## src/rtl/seg_pkg.sv

```systemverilog
// Shared definitions for the multiplexed 4-digit seven-segment scan controller.
// Glyphs are active-low cathode patterns, bit0 = segment a .. bit6 = segment g.
package seg_pkg;

    localparam logic [6:0] SEG_0 = 7'h40;
    localparam logic [6:0] SEG_1 = 7'h79;
    localparam logic [6:0] SEG_2 = 7'h24;
    localparam logic [6:0] SEG_3 = 7'h30;
    localparam logic [6:0] SEG_4 = 7'h19;
    localparam logic [6:0] SEG_5 = 7'h12;
    localparam logic [6:0] SEG_6 = 7'h02;
    localparam logic [6:0] SEG_7 = 7'h78;
    localparam logic [6:0] SEG_8 = 7'h00;
    localparam logic [6:0] SEG_9 = 7'h10;
    localparam logic [6:0] SEG_A = 7'h08;
    localparam logic [6:0] SEG_B = 7'h03;
    localparam logic [6:0] SEG_C = 7'h46;
    localparam logic [6:0] SEG_D = 7'h21;
    localparam logic [6:0] SEG_E = 7'h06;
    localparam logic [6:0] SEG_F = 7'h0E;

    localparam logic [6:0] SEG_BLANK = 7'h7F;
    localparam logic [3:0] AN_OFF    = 4'hF;

    typedef enum logic {
        BLANK = 1'b0,
        DRIVE = 1'b1
    } phase_e;

    // One complete 4-digit display image: digits[0] is least significant.
    typedef struct packed {
        logic [3:0][3:0] digits;
        logic [3:0]      dp_en;
    } frame_t;

endpackage

```

## src/rtl/seg_decoder.sv

```systemverilog
// Combinational hex-to-seven-segment decoder, active-low outputs.
// Every 4-bit value has a glyph, so there is no illegal input.
module seg_decoder
    import seg_pkg::*;
(
    input  logic [3:0] digit,
    output logic [6:0] seg
);

    always_comb begin
        unique case (digit)
            4'h0: seg = SEG_0;
            4'h1: seg = SEG_1;
            4'h2: seg = SEG_2;
            4'h3: seg = SEG_3;
            4'h4: seg = SEG_4;
            4'h5: seg = SEG_5;
            4'h6: seg = SEG_6;
            4'h7: seg = SEG_7;
            4'h8: seg = SEG_8;
            4'h9: seg = SEG_9;
            4'hA: seg = SEG_A;
            4'hB: seg = SEG_B;
            4'hC: seg = SEG_C;
            4'hD: seg = SEG_D;
            4'hE: seg = SEG_E;
            4'hF: seg = SEG_F;
        endcase
    end

endmodule

```

## src/rtl/seg_scan_ctrl.sv

```systemverilog
// 4-digit multiplexed seven-segment scan controller with a one-deep pending buffer
// committed only at frame boundaries. Optional leading-zero blanking: SEG_LZ_SUPPRESS_EN.
module seg_scan_ctrl
    import seg_pkg::*;
#(
    parameter int unsigned SCAN_DIV     = 12000,
    parameter int unsigned BLANK_CYCLES = 200
) (
    input  logic       sysclk,
    input  logic       rst_n,
    input  logic       load_valid,
    output logic       load_ready,
    input  logic [3:0] digit0,
    input  logic [3:0] digit1,
    input  logic [3:0] digit2,
    input  logic [3:0] digit3,
    input  logic [3:0] dp_en,
    output logic [6:0] seg,
    output logic       dp,
    output logic [3:0] an
);

    localparam int unsigned CNT_W = $clog2(SCAN_DIV);
    localparam logic [CNT_W-1:0] SLOT_LAST = CNT_W'(SCAN_DIV - 1);
    localparam logic [CNT_W-1:0] BLANK_END = CNT_W'(BLANK_CYCLES);

    logic [CNT_W-1:0] slot_cnt;
    logic [1:0]       idx;
    frame_t           pend;
    frame_t           disp;
    logic             pend_full;

    logic             slot_wrap;
    logic             frame_end;
    logic             accept;
    phase_e           phase;
    logic [3:0]       cur_digit;
    logic [6:0]       dec_seg;
    logic [6:0]       glyph;
    logic [3:0]       an_d;
    logic [6:0]       seg_d;
    logic             dp_d;

    assign slot_wrap  = (slot_cnt == SLOT_LAST);
    assign frame_end  = slot_wrap && (idx == 2'd3);
    assign load_ready = !pend_full;
    assign accept     = load_valid && load_ready;
    assign phase      = (slot_cnt < BLANK_END) ? BLANK : DRIVE;

    // NOTE: sequential state uses non-blocking assignments so every flop samples
    // pre-edge values; blocking here would create order-dependent simulation races.
    always_ff @(posedge sysclk or negedge rst_n) begin
        if (!rst_n) begin
            slot_cnt <= '0;
            idx      <= 2'd0;
        end else if (slot_wrap) begin
            slot_cnt <= '0;
            idx      <= idx + 2'd1;
        end else begin
            slot_cnt <= slot_cnt + CNT_W'(1);
        end
    end

    // Commit wins over accept at the boundary; ready is low then, so they never collide.
    always_ff @(posedge sysclk or negedge rst_n) begin
        if (!rst_n) begin
            disp      <= '0;
            pend_full <= 1'b0;
        end else if (frame_end && pend_full) begin
            disp      <= pend;
            pend_full <= 1'b0;
        end else if (accept) begin
            pend_full <= 1'b1;
        end
    end

    // NOTE: the pending data is left without reset; pend_full qualifies it, so its
    // content after reset is never observed and the flops stay plain data registers.
    always_ff @(posedge sysclk) begin
        if (accept) begin
            pend.digits <= {digit3, digit2, digit1, digit0};
            pend.dp_en  <= dp_en;
        end
    end

    assign cur_digit = disp.digits[idx];

    seg_decoder u_decoder (
        .digit (cur_digit),
        .seg   (dec_seg)
    );

`ifdef SEG_LZ_SUPPRESS_EN
    logic lz_blank;

    // A digit is a leading zero when it and every more significant digit are zero.
    always_comb begin
        lz_blank = 1'b0;
        case (idx)
            2'd3:    lz_blank = (disp.digits[3] == 4'd0);
            2'd2:    lz_blank = (disp.digits[3] == 4'd0) && (disp.digits[2] == 4'd0);
            2'd1:    lz_blank = (disp.digits[3] == 4'd0) && (disp.digits[2] == 4'd0)
                                && (disp.digits[1] == 4'd0);
            default: lz_blank = 1'b0;
        endcase
    end

    assign glyph = lz_blank ? SEG_BLANK : dec_seg;
`else
    assign glyph = dec_seg;
`endif

    // NOTE: every output of this block gets a default first, so no path through it
    // leaves a variable unassigned and no latch can be inferred.
    always_comb begin
        an_d  = AN_OFF;
        seg_d = SEG_BLANK;
        dp_d  = 1'b1;
        if (phase == DRIVE) begin
            an_d  = ~(4'b0001 << idx);
            seg_d = glyph;
            dp_d  = ~disp.dp_en[idx];
        end
    end

    always_ff @(posedge sysclk or negedge rst_n) begin
        if (!rst_n) begin
            an  <= AN_OFF;
            seg <= SEG_BLANK;
            dp  <= 1'b1;
        end else begin
            an  <= an_d;
            seg <= seg_d;
            dp  <= dp_d;
        end
    end

endmodule

```

## config.mk

```make
export PLATFORM = ihp-sg13g2
export DESIGN_NAME = seg_scan_ctrl
export DESIGN_NICKNAME = d
export VERILOG_FILES = /design/src/rtl/seg_pkg.sv /design/src/rtl/seg_decoder.sv /design/src/rtl/seg_scan_ctrl.sv
export SDC_FILE = /design/constraint.sdc
export NUM_CORES = 1
export LEC_CHECK = 0
export ABC_AREA = 1
export ABC_CLOCK_PERIOD_IN_PS = 1500
export BUFFER_PORTS_ARGS = -buffer_cell sg13g2_buf_2
export CAP_MARGIN = 20
export CORE_MARGIN = 18
export CORE_UTILIZATION = 28
export CTS_CLUSTER_DIAMETER = 150
export DETAILED_ROUTE_END_ITERATION = 7
export GPL_TIMING_DRIVEN = 1
export RECOVER_POWER = 50
export SYNTH_ARGS = -nofsm -noshare
export SYNTH_HDL_FRONTEND = slang
export SYNTH_SLANG_ARGS = --single-unit
```

## constraint.sdc

```tcl
create_clock -name sysclk -period 1.5 [get_ports sysclk]
set_clock_uncertainty 0.2 [all_clocks]
set_input_delay 0.3 -clock sysclk [delete_from_list [all_inputs] [get_ports sysclk]]
set_output_delay 0.3 -clock sysclk [all_outputs]
set_load 0.03 [all_outputs]
```

Word level (Yosys, flattened, before mapping) --
Memory sizes are Yosys's and may differ from the RTL's. Index checks and enable logic that the tools add are counted.
Cells by class: $lt $le $gt $ge 2, bitwise operators 2, mux-type cells 10, equality and inequality tests 2, shift operators 1, add/sub/neg operators 2, reductions and logical operators 5
Operators with widths (count):
- adder 14 x 1 -> 14 bit (second input constant) | 1
- == test 14 bit (second input constant) | 1
- less-than comparator 14 x 8 -> 1 bit (second input constant) | 1
- two-way mux 14 bit | 1
- binary-select mux 4 bit (select 2 bit) | 1
- two-way mux 4 bit | 2
- two-way mux 7 bit | 1
- two-way mux 1 bit | 4
- NOT 4 bit | 1
- << shifter 1 x 2 -> 4 bit (first input constant) | 1
- logical AND 1 bit | 3
- less-than comparator 2 x 3 -> 1 bit (second input constant) | 1
- adder 2 x 1 -> 2 bit (second input constant) | 1
- binary-select mux 1 bit (select 2 bit) | 1
- == test 2 bit (second input constant) | 1
- nonzero test 2 bit | 1
- zero test 1 bit | 1
- NOT 1 bit | 1
Storage, ports and cells: register bits after elaboration 69, memories kept 1, word-level logic and storage cells 41, bits in read-only memories 112, input port bits 23
Memory list:
- (name not given) | depth 16, bits a word 7, rd ports 1, clocked after memory_dff 0, wr ports 0, line seg_decoder.sv:11 | unique case (digit)

Depth between registers and ports, before layout --
Gate-level depths: netlist of the first run.
depth after elaboration 4, depth in mapped cells 12, mapped depth without buffers 12

Modules after synthesis --
From an unflattened synthesis of the first run, not the netlist that was laid out.
Second synthesis, totals: cell total of the unflattened synthesis 319, area, all modules 5526.3 um^2
Modules (own cells, without submodules):
- seg_scan_ctrl | cells an instance 279, instances 1, sequential area each 3380.2 um^2, area each 5194.3 um^2
- seg_decoder | cells an instance 40, instances 1, sequential area each 0.0 um^2, area each 332.0 um^2

Worst setup path after synthesis of the first run --
OpenSTA, ideal clock, no wires.
path type flip-flop to flip-flop, start point reg slot_cnt[0], end point reg disp[10] (netlist bit), slack 0.092 ns, period minus slack after synthesis 1.408 ns, cell stages (with the launch flop) 10, data required time 1.174 ns, path buffers 1, data arrival time 1.081 ns, cell sequence dfrbpq_1 -> nand2_2 -> nor3_2 -> nand2_2 -> inv_2 -> nand2_2 -> nor3_2 -> buf_8 -> nand2_2 -> o21ai_1
On the way: cells in the longest elaborated chain, start to end 3
RTL lines:
- start, declared | line seg_scan_ctrl.sv:27 | logic [CNT_W-1:0] slot_cnt;
- start signal, assigned | line seg_scan_ctrl.sv:60 | slot_cnt <= slot_cnt + CNT_W'(1);
- == test 14 bit | line seg_scan_ctrl.sv:44 | assign slot_wrap = (slot_cnt == SLOT_LAST);
- logical AND 1 bit | line seg_scan_ctrl.sv:45 | assign frame_end = slot_wrap && (idx == 2'd3);
- logical AND 1 bit | line seg_scan_ctrl.sv:69 | end else if (frame_end && pend_full) begin
- end signal, assigned | line seg_scan_ctrl.sv:70 | disp <= pend;
- end, declared | line seg_scan_ctrl.sv:30 | frame_t disp;
No other way between the ends. A chain may end at the register's enable or synchronous reset.

Final worst setup path of the first run --
start point reg idx[1], end point reg seg[1]
On the way: cells in the longest elaborated chain, start to end 4
RTL lines:
- start, declared | line seg_scan_ctrl.sv:28 | logic [1:0] idx;
- start signal, assigned | line seg_scan_ctrl.sv:58 | idx <= idx + 2'd1;
- binary-select mux 4 bit (select 2 bit) | line seg_scan_ctrl.sv:86 | assign cur_digit = disp.digits[idx];
- two-way mux 4 bit (not written as such) | line seg_scan_ctrl.sv:86
- memory (16 x 7 bit)
- two-way mux 7 bit | line seg_scan_ctrl.sv:119 | if (phase == DRIVE) begin
- end signal, assigned | line seg_scan_ctrl.sv:133 | seg <= seg_d;
- end, declared | line seg_scan_ctrl.sv:18 | output logic [6:0] seg,
No other way between the ends. The select of a mux whose other input is x is not followed.

==> impl_metrics.ini, run 1 <==
[pwr]
total_power_mw = 4.79
leakage_nw = 814
p_per_area_nw_per_um2 = 644
ir_worst_vdd_uv = 6720

[yosys]
synth_warnings = 1
syn_area_per_cell_um2 = 17.7
synth_top_area_frac = 0.605
yosysSeqAreaShare = 0.605
synth_area_leaders = dfrbpq_1 (60%), mux2_1 (6.5%), inv_1 (5.9%)
ys_ff_latch = 69
mappedNetlistArea_um2 = 5590
synthCells = 315
yosysUniqueCellTypes = 21
yosysTopAreaCell = dfrbpq_1

[sta]
worst_slew_pin_slew_ns = 0.212
setup_tns_ns = 0
clock.fmax_mhz = 694
slew_violations = 0
drv_fanout = 1
rsz0062_at_grt = yes
finalCritPeriodShare = 0.960
slew_headroom = 0.915
min_period_ns = 1.44
hold_viol = 0
setup_viol = 0

[place]
dp_hpwl_um = 6580
place_congestion = 0.485
portBuffers = 35
post_dp_cell_area_um2 = 6170

[final_layout]
final_common_cell = inv_1
area_growth_pct = 33.1
fin_util = 0.378
final_area_um2 = 7440
antenna_cells = 0
layout_common_cells = inv_1 (71), dfrbpq_1 (67), nand2_1 (42)
drive_above_1_share = 0.207
finalNetCount = 458
fill_cells = 1218

[grt]
grt_overflow = 0
antenna_found_initial = 0
grt_max_degree = 17
grt_usage = 0.0400
grt_pass1_vias = 2403
grt_pass1_wl_um = 14000

[clock_tree]
clockBufferDepth = 2
cts_root_buffer = buf_8
clk_latency_ns = 0.29
cts_tree = done
clkTransAtPathRegs_ns = 0.03
numCtsBuffers = 17
cts.sinks = 69
cts-htree-levels = 4

[worst_setup_path]
worstPathRequired_ns = 1.47
crit_path_start_kind = register
r2r_end = seg[1]$_DFF_PN1_
r2r_slack_ns = 0.06
ff2ff_path_depth = 10
worstPathMaxFanout = 7
path_class = reg -> reg
end_kind = register
r2r_start = idx[1]$_DFFE_PN0P_
cp.arrival_ns = 1.41

[die]
rows = 37
die_area_um2 = 31400
start_util = 0.284
dieWidth_um = 177
boundaryPins = 36
die_h_um = 177
num_tap_cells = 0
core-area_um2 = 19700

[drt]
ant_nets = 0
wire_per_inst_um = 19.7
routed-wl-metal3_um = 3620
via_count = 2257
wl_metal4_um = 156
drc = 0
vias_per_cell = 5.08
drt-initial-drc-count = 70
metal2_length_um = 4990
wirelength_um = 8760
dr.pass1.iters = 4

[job]
cap_violations = 0

[worst_hold_path]
hp-class = in -> reg
holdPathStages = 2
min_from = digit1[0]
min_to = pend[8]$_DFFE_PP_

[run_status]
violations = max-fanout violations
outcome = finished with violations
## synth_stat cells (all sizes together)
cell and instances:
nand2 58, a22oi 2, nor2 25, nand4 3, tiehi 1, nor2b 5
nor3 13, mux2 20, xor2 1, inv 62, and2 1, xnor2 5
nand3 3, buf 6, a21oi 11, dfrbpq 69, o21ai 30
## power by group
part	internal, mW	total, mW	switching (mW)
logic	0.0407	0.0713	0.0306
clock network	1.61	2.24	0.628
registers	2.48	2.48	0
## layout make-up
class / instances / area, um^2 / area share
Clock buffer: 17 / 749 / 0.101
Clock inverter: 11 / 59.9 / 0.00804
Inverter: 62 / 341 / 0.0458
Multi-Input combinational cell: 177 / 1800 / 0.242
Sequential cell: 69 / 3380 / 0.455
Tie cell: 20 / 145 / 0.0195
Timing Repair Buffer: 88 / 962 / 0.129
## repair_timing
item	in CTS	in global routing
endpoints found under the setup margin	4	26
hold buffers	17	0
endpoints found under the hold margin	17	0
setup buffers	0	11
gates resized for setup	2	23
pin swaps	0	11
gates cloned	0	0
## per-stage QoR
step,instances,worst slack [ns],hold slack [ns]
6_report,444,0.0594,0.00976
5_1_grt,444,-0.0161,0.00118
4_1_cts,433,0.00364,0.00183
3_5_place_dp,388,-0.00701,0.0774
3_3_place_gp,388,0.0361,0.0707
2_1_floorplan,334,0.0923,0.0580
## routing by layer
metal / global-route usage / share of wire / vias up
Metal3: 0.0639 / 0.41 / 43
Metal5: 0 / 0 / -
Metal2: 0.100 / 0.57 / 935
Metal4: 0 / 0.018 / 0
Metal1: - / - / 1279
## kinds of logic (layout without fill, tap and decap cells)
family,count (synthesis),after routing,synth area share
simple gates,108,108,0.163
flops,69,69,0.605
buf+inv,68,178,0.0802
compound gates,43,43,0.0704
mux,20,20,0.0649
xor+xnor,6,6,0.0156
other cells,1,20,0.00130
## how the worst max path moves through the flow
stage	from	endpoint	depth (start not counted)
final	idx[1]$_DFFE_PN0P_	seg[1]$_DFF_PN1_	10
after global routing	idx[1]$_DFFE_PN0P_	seg[1]$_DFF_PN1_	10
after floorplan	slot_cnt[0]$_DFF_PN0_	disp[10]$_DFFE_PN0P_	9
after detailed placement	idx[0]$_DFFE_PN0P_	seg[3]$_DFF_PN1_	10
after CTS	idx[0]$_DFFE_PN0P_	seg[1]$_DFF_PN1_	9
after global placement	idx[1]$_DFFE_PN0P_	seg[3]$_DFF_PN1_	11
## worst max-delay path: stages, from the launching register on
cell,delay [ns]
dfrbpq_1,0.24
inv_1,0.09
nor2_2,0.13
inv_1,0.08
nor2_1,0.07
nor3_1,0.06
buf_2,0.11
nor2_1,0.12
nor2_2,0.07
nor2b_1,0.08
nor3_1,0.07
## sequential cells by signal, indices dropped and copies added (netlist names)
name,flops
disp,20
pend,20
slot_cnt,14
seg,7
an,4
idx,2
dp,1
pend_full,1
No activity file was read; power rests on OpenSTA's default activity.
==> inputs of run 2 (changes only) <==
--- a/config.mk
+++ b/config.mk
@@ -17,4 +17,5 @@
 export RECOVER_POWER = 50
 export SYNTH_ARGS = -nofsm -noshare
 export SYNTH_HDL_FRONTEND = slang
+export SYNTH_HIERARCHICAL = 1
 export SYNTH_SLANG_ARGS = --single-unit
==> run 2 against run 1 <==
The flow still finishes with violations (max-fanout violations); final cell count is 0.23% lower; die area shrank 0.91%; global-route usage grew 0.12 points; maximum frequency increased by 3.9%; sequential share of layout area increased by 1.1 points; worst hold slack worse by 0.0036 ns; wire length fell by 0.56%; combinational power is 2% higher; critical path depth up 1; worst setup slack better by 0.055 ns; core utilization rose by 0.19 points; count of clock-buffer cells in the layout is the same; largest power group unchanged.
==> impl_metrics.ini, run 2 <==
[run_status]
outcome = finished with violations
violations = max-fanout violations

[drt]
drc = 0
ant_nets = 0
routed-wl-metal3_um = 3850
wire_per_inst_um = 19.7
metal2_length_um = 4740
via_count = 2295
wirelength_um = 8710
wl_metal4_um = 97
dr.pass1.iters = 4
drt-initial-drc-count = 99
vias_per_cell = 5.18

[clock_tree]
cts_root_buffer = buf_8
clkTransAtPathRegs_ns = 0.03
cts-htree-levels = 4
cts_tree = done
clk_latency_ns = 0.29
clockBufferDepth = 2
cts.sinks = 69
numCtsBuffers = 17

[sta]
drv_fanout = 1
hold_viol = 0
clock.fmax_mhz = 721
rsz0062_at_grt = no
worst_slew_pin_slew_ns = 0.233
slew_headroom = 0.907
finalCritPeriodShare = 0.924
slew_violations = 0
min_period_ns = 1.39
setup_tns_ns = 0
setup_viol = 0

[worst_setup_path]
cp.arrival_ns = 1.35
crit_path_start_kind = register
worstPathRequired_ns = 1.47
end_kind = register
worstPathMaxFanout = 7
path_class = reg -> reg

[final_layout]
final_common_cell = dfrbpq_1
drive_above_1_share = 0.151
fin_util = 0.380
layout_common_cells = dfrbpq_1 (69), inv_1 (59), nand2_1 (47)
area_growth_pct = 31.2
antenna_cells = 0
reg.largest.list = disp x20, pend x20, slot_cnt x14
finalNetCount = 457

[yosys]
yosysUniqueCellTypes = 22
mappedNetlistArea_um2 = 5530
yosysSeqAreaShare = 0.612
synthCells = 319
synth_warnings = 4
syn_area_per_cell_um2 = 17.3
synth_area_leaders = dfrbpq_1 (61%), nand2_1 (6.4%), nor2_1 (4.9%)
synth_flop_cell = dfrbpq_1
synth_top_area_frac = 0.612
ys_ff_latch = 69
synthTopCellsByCount = dfrbpq_1 (69), inv_1 (49), nand2_1 (49), nor2_1 (37), a21oi_1 (23)
synth_most_common_cell = dfrbpq_1
yosysTopAreaCell = dfrbpq_1

[die]
boundaryPins = 36
die_h_um = 176
start_util = 0.290
core-area_um2 = 19100
die_area_um2 = 31100
rows = 36
dieWidth_um = 176
num_tap_cells = 0

[grt]
grt_pass1_vias = 2349
grt_usage = 0.0412
grt_max_degree = 17
antenna_found_initial = 0
grt_overflow = 0
grt_pass1_wl_um = 14500

[place]
place_congestion = 0.486
dp_hpwl_um = 6670
portBuffers = 35

[worst_hold_path]
hp-class = in -> reg

[pwr]
p_per_area_nw_per_um2 = 653
leakage_nw = 785
ir_worst_vdd_uv = 8600

[job]
cap_violations = 0
## run 2: cell count changes after synthesis, sizes merged, moves of 2 or more
cell / delta
inv: -8
o21ai: -10
a22oi: +7
buf: +2
nor3: -5
nor2: +12
nand2: -5
nand3: +7
a21oi: +12
mux2: -10
## run 2: cell families (layout without fill, tap and decap cells)
kind of cell | count (synthesis) | in the layout | synth area share
AO/OA/AOI/OAI | 52 | 52 | 0.0883
XOR/XNOR | 7 | 7 | 0.0184
buffers and inverters | 62 | 167 | 0.0768
flip-flops | 69 | 69 | 0.612
multiplexers | 10 | 10 | 0.0328
other | 1 | 20 | 0.00131
AND/OR/NAND/NOR | 118 | 118 | 0.171
## run 2: layer usage
layer | global-route usage | up-vias | part of all wire
Metal4 | 0 | 2 | 0.011
Metal3 | 0.0644 | 29 | 0.44
Metal1 | - | 1292 | -
Metal5 | 0 | - | 0.0022
Metal2 | 0.105 | 972 | 0.54
## run 2: through the flow
step | instances | setup slack [ns] | power, mW | instance area [um^2] | hold slack, ns
2_1_floorplan | 338 | 0.0698 | 2.44 | 5660 | 0.0580
3_3_place_gp | 395 | 0.0814 | 2.48 | 6120 | 0.0694
3_5_place_dp | 395 | 0.0227 | 2.48 | 6120 | 0.0719
4_1_cts | 439 | 0.0165 | 4.78 | 7190 | 0.00273
5_1_grt | 443 | 0.000201 | 4.87 | 7250 | 0.00311
6_report | 443 | 0.114 | 4.74 | 7250 | 0.00613
## run 2: area by class of cell
class | count | area, um^2
fillers | 1200 | 11800
flip-flops and latches | 69 | 3380
multi-input cells | 187 | 1740
repair buffers | 85 | 858
clock buffers | 17 | 749
inverters | 54 | 319
tie cells | 20 | 145
clock inverters | 11 | 59.9
## run 2: power breakdown
group	switching, mW	internal, mW
Combinational	0.0307	0.0422
Sequential	0	2.42
Clock	0.631	1.61
## run 2: path summary, 6_finish.rpt
check	slack, ns	cells past startpoint	start	endpoint
setup reg to reg	0.11	11	slot_cnt[0]$_DFF_PN0_	disp[5]$_DFFE_PN0P_
setup / recovery	0.11	11	slot_cnt[0]$_DFF_PN0_	disp[5]$_DFFE_PN0P_
hold / removal	0.006	2	digit0[3]	pend[7]$_DFFE_PP_
min in group asynchronous	0.10	1	rst_n	slot_cnt[12]$_DFF_PN0_
hold reg to reg	0.08	1	slot_cnt[2]$_DFF_PN0_	slot_cnt[2]$_DFF_PN0_
max in group asynchronous	0.45	3	rst_n	disp[13]$_DFFE_PN0P_
## run 2: what timing repair did
item                                   CTS  global route
gates resized for setup                  0             7
setup buffers                            0             2
endpoints found under the hold margin   16             2
setup endpoints to repair                0            15
hold buffers                            16             2
## run 2: worst max-delay path: stages, from the launching register on
cell      delay [ns]
dfrbpq_1        0.21
nand2_2         0.08
nor3_2          0.12
nand2_2         0.08
inv_2           0.04
nand2_2         0.05
nor3_2          0.10
buf_8           0.11
inv_4           0.03
buf_1           0.12
nand2_1         0.06
o21ai_1         0.05
==> inputs of run 3 (changes only) <==
--- a/config.mk
+++ b/config.mk
@@ -8,13 +8,14 @@
 export ABC_AREA = 1
 export ABC_CLOCK_PERIOD_IN_PS = 1500
 export BUFFER_PORTS_ARGS = -buffer_cell sg13g2_buf_2
-export CAP_MARGIN = 20
 export CORE_MARGIN = 18
 export CORE_UTILIZATION = 28
 export CTS_CLUSTER_DIAMETER = 150
 export DETAILED_ROUTE_END_ITERATION = 7
 export GPL_TIMING_DRIVEN = 1
+export HOLD_SLACK_MARGIN = 0.03
 export RECOVER_POWER = 50
+export SLEW_MARGIN = 5
 export SYNTH_ARGS = -nofsm -noshare
 export SYNTH_HDL_FRONTEND = slang
 export SYNTH_HIERARCHICAL = 1
==> run 3 against run 2 <==
The run still ends with max-fanout violations unresolved; non-clock buffer count grew 4; die area is the same; via count grew 1.1%; clock power is essentially flat; register-to-register slack is essentially flat; worst setup slack lost 0.027 ns; count of clock-buffer cells in the layout is the same; flip-flop and latch count is the same; first-iteration DRC count grew 8.1%; worst hold slack gained 0.073 ns; combinational power grew 9.3%; critical endpoint is now disp[13]$_DFFE_PN0P_.
==> impl_metrics.ini, run 3 (same netlist as run 2, synthesis figures left out) <==
[drt]
drt-initial-drc-count = 107
wirelength_um = 8760
vias_per_cell = 5.19
wire_per_inst_um = 19.6
ant_nets = 0
via_count = 2320
drc = 0
dr.pass1.iters = 4

[sta]
rsz0062_at_grt = no
worst_slew_pin_slew_ns = 0.225
setup_viol = 0
min_period_ns = 1.41
drv_fanout = 1
finalCritPeriodShare = 0.942
fin_ws_ns = 0.0865
slew_headroom = 0.910
slew_violations = 0
timing.hold.ws_ns = 0.0792
setup_tns_ns = 0
clock.fmax_mhz = 707
hold_viol = 0

[worst_setup_path]
worstPathRequired_ns = 1.41
worstPathMaxFanout = 8
crit_path_start_kind = input port
ff2ff_path_depth = 11
cp.arrival_ns = 1.32
r2r_start = slot_cnt[0]$_DFF_PN0_
path_class = in -> async
end_kind = async pin
r2r_end = disp[8]$_DFFE_PN0P_
r2r_slack_ns = 0.12

[grt]
grt_pass1_vias = 2384
grt_usage = 0.0415
antenna_found_initial = 0
grt_max_degree = 17
grt_pass1_wl_um = 14600
grt_overflow = 0

[die]
die_h_um = 176
rows = 36
boundaryPins = 36
dieWidth_um = 176
num_tap_cells = 0
core-area_um2 = 19100
die_area_um2 = 31100
start_util = 0.290

[pwr]
pwr-share-clk = 0.474
power_frac_seq = 0.510
ir_worst_vdd_uv = 8630
internal_power_mw = 4.08
comb_power_share = 0.017
total_power_mw = 4.75
p_sw_frac = 0.140
p_per_area_nw_per_um2 = 649
p_switching_uw = 664
leakage_nw = 782

[worst_hold_path]
holdPathStages = 1
hp-class = reg -> reg
min_from = slot_cnt[1]$_DFF_PN0_
min_to = slot_cnt[1]$_DFF_PN0_

[final_layout]
final_common_cell = dfrbpq_1
layout_common_cells = dfrbpq_1 (69), inv_1 (59), nand2_1 (47)
area_growth_pct = 32.2
reg.largest.list = disp x20, pend x20, slot_cnt x14
finalNetCount = 461
antenna_cells = 0
drive_above_1_share = 0.139
layout.cells.non_filler = 447
fill_cells = 1200

[clock_tree]
cts.sinks = 69
numCtsBuffers = 17
cts-htree-levels = 4
clockBufferDepth = 2
cts_root_buffer = buf_8
clk_latency_ns = 0.29
clkTransAtPathRegs_ns = 0.03
cts_tree = done

[run_status]
outcome = finished with violations
violations = max-fanout violations

[place]
dp.cells = 395
pre_cts_slack_ns = 0.0227
dp_hpwl_um = 6670
place_congestion = 0.486
portBuffers = 35

[job]
cap_violations = 0
[run 3: changes by cell type in the layout (fill, tap and decap cells not counted), sizes merged]
cell         delta
dlygate4sd3     +4
[run 3: power groups by stage]
stage                     Combinational (mW)  Sequential (mW)  Clock [mW]
after global placement                0.0449             2.44           0
final                                 0.0797             2.42        2.25
after detailed placement              0.0459             2.44           0
after global routing                  0.0872             2.42        2.38
after CTS                             0.0810             2.42        2.29
after floorplan                      0.00518             2.44           0
[run 3: critical path, cell delays in order]
cell           delay [ns]
dlygate4sd3_1        0.35
buf_1                0.17
buf_1                0.25
buf_1                0.26
[run 3: metrics by stage]
stage	util	instance area [um^2]
global route	0.383	7310
finish	0.383	7310
detailed placement	0.321	6120
CTS	0.382	7290
floorplan	-	5660
global placement	0.321	6120
[run 3: cell type report]
class                           instances  area (um^2)  area share
Clock buffer                           17          749       0.103
Timing Repair Buffer                   89          914       0.125
Sequential cell                        69         3380       0.463
Multi-Input combinational cell        187         1740       0.238
Tie cell                               20          145      0.0199
Inverter                               54          319      0.0437
Clock inverter                         11         59.9     0.00819
[run 3: per-layer routing]
metal,wire length [um],track usage,vias to the layer above
Metal3,3900,0.0650,33
Metal5,0,0,-
Metal1,-,-,1300
Metal4,143,0,0
Metal2,4720,0.106,987
[run 3: how the worst max path moves through the flow]
stage,from,cells after the start,end
2_1_floorplan,slot_cnt[0]$_DFF_PN0_,9,disp[10]$_DFFE_PN0P_
3_3_place_gp,idx[0]$_DFFE_PN0P_,8,seg[6]$_DFF_PN1_
3_5_place_dp,idx[0]$_DFFE_PN0P_,9,seg[1]$_DFF_PN1_
4_1_cts,idx[0]$_DFFE_PN0P_,9,seg[1]$_DFF_PN1_
5_1_grt,rst_n,4,disp[8]$_DFFE_PN0P_
6_report,rst_n,4,disp[13]$_DFFE_PN0P_
[run 3: what timing repair did]
item                       4_1_cts  5_1_grt
resized for setup                0        7
setup endpoints to repair        0       15
setup buffers                    0        2
hold buffers                    22        0
hold endpoints to repair        23        0
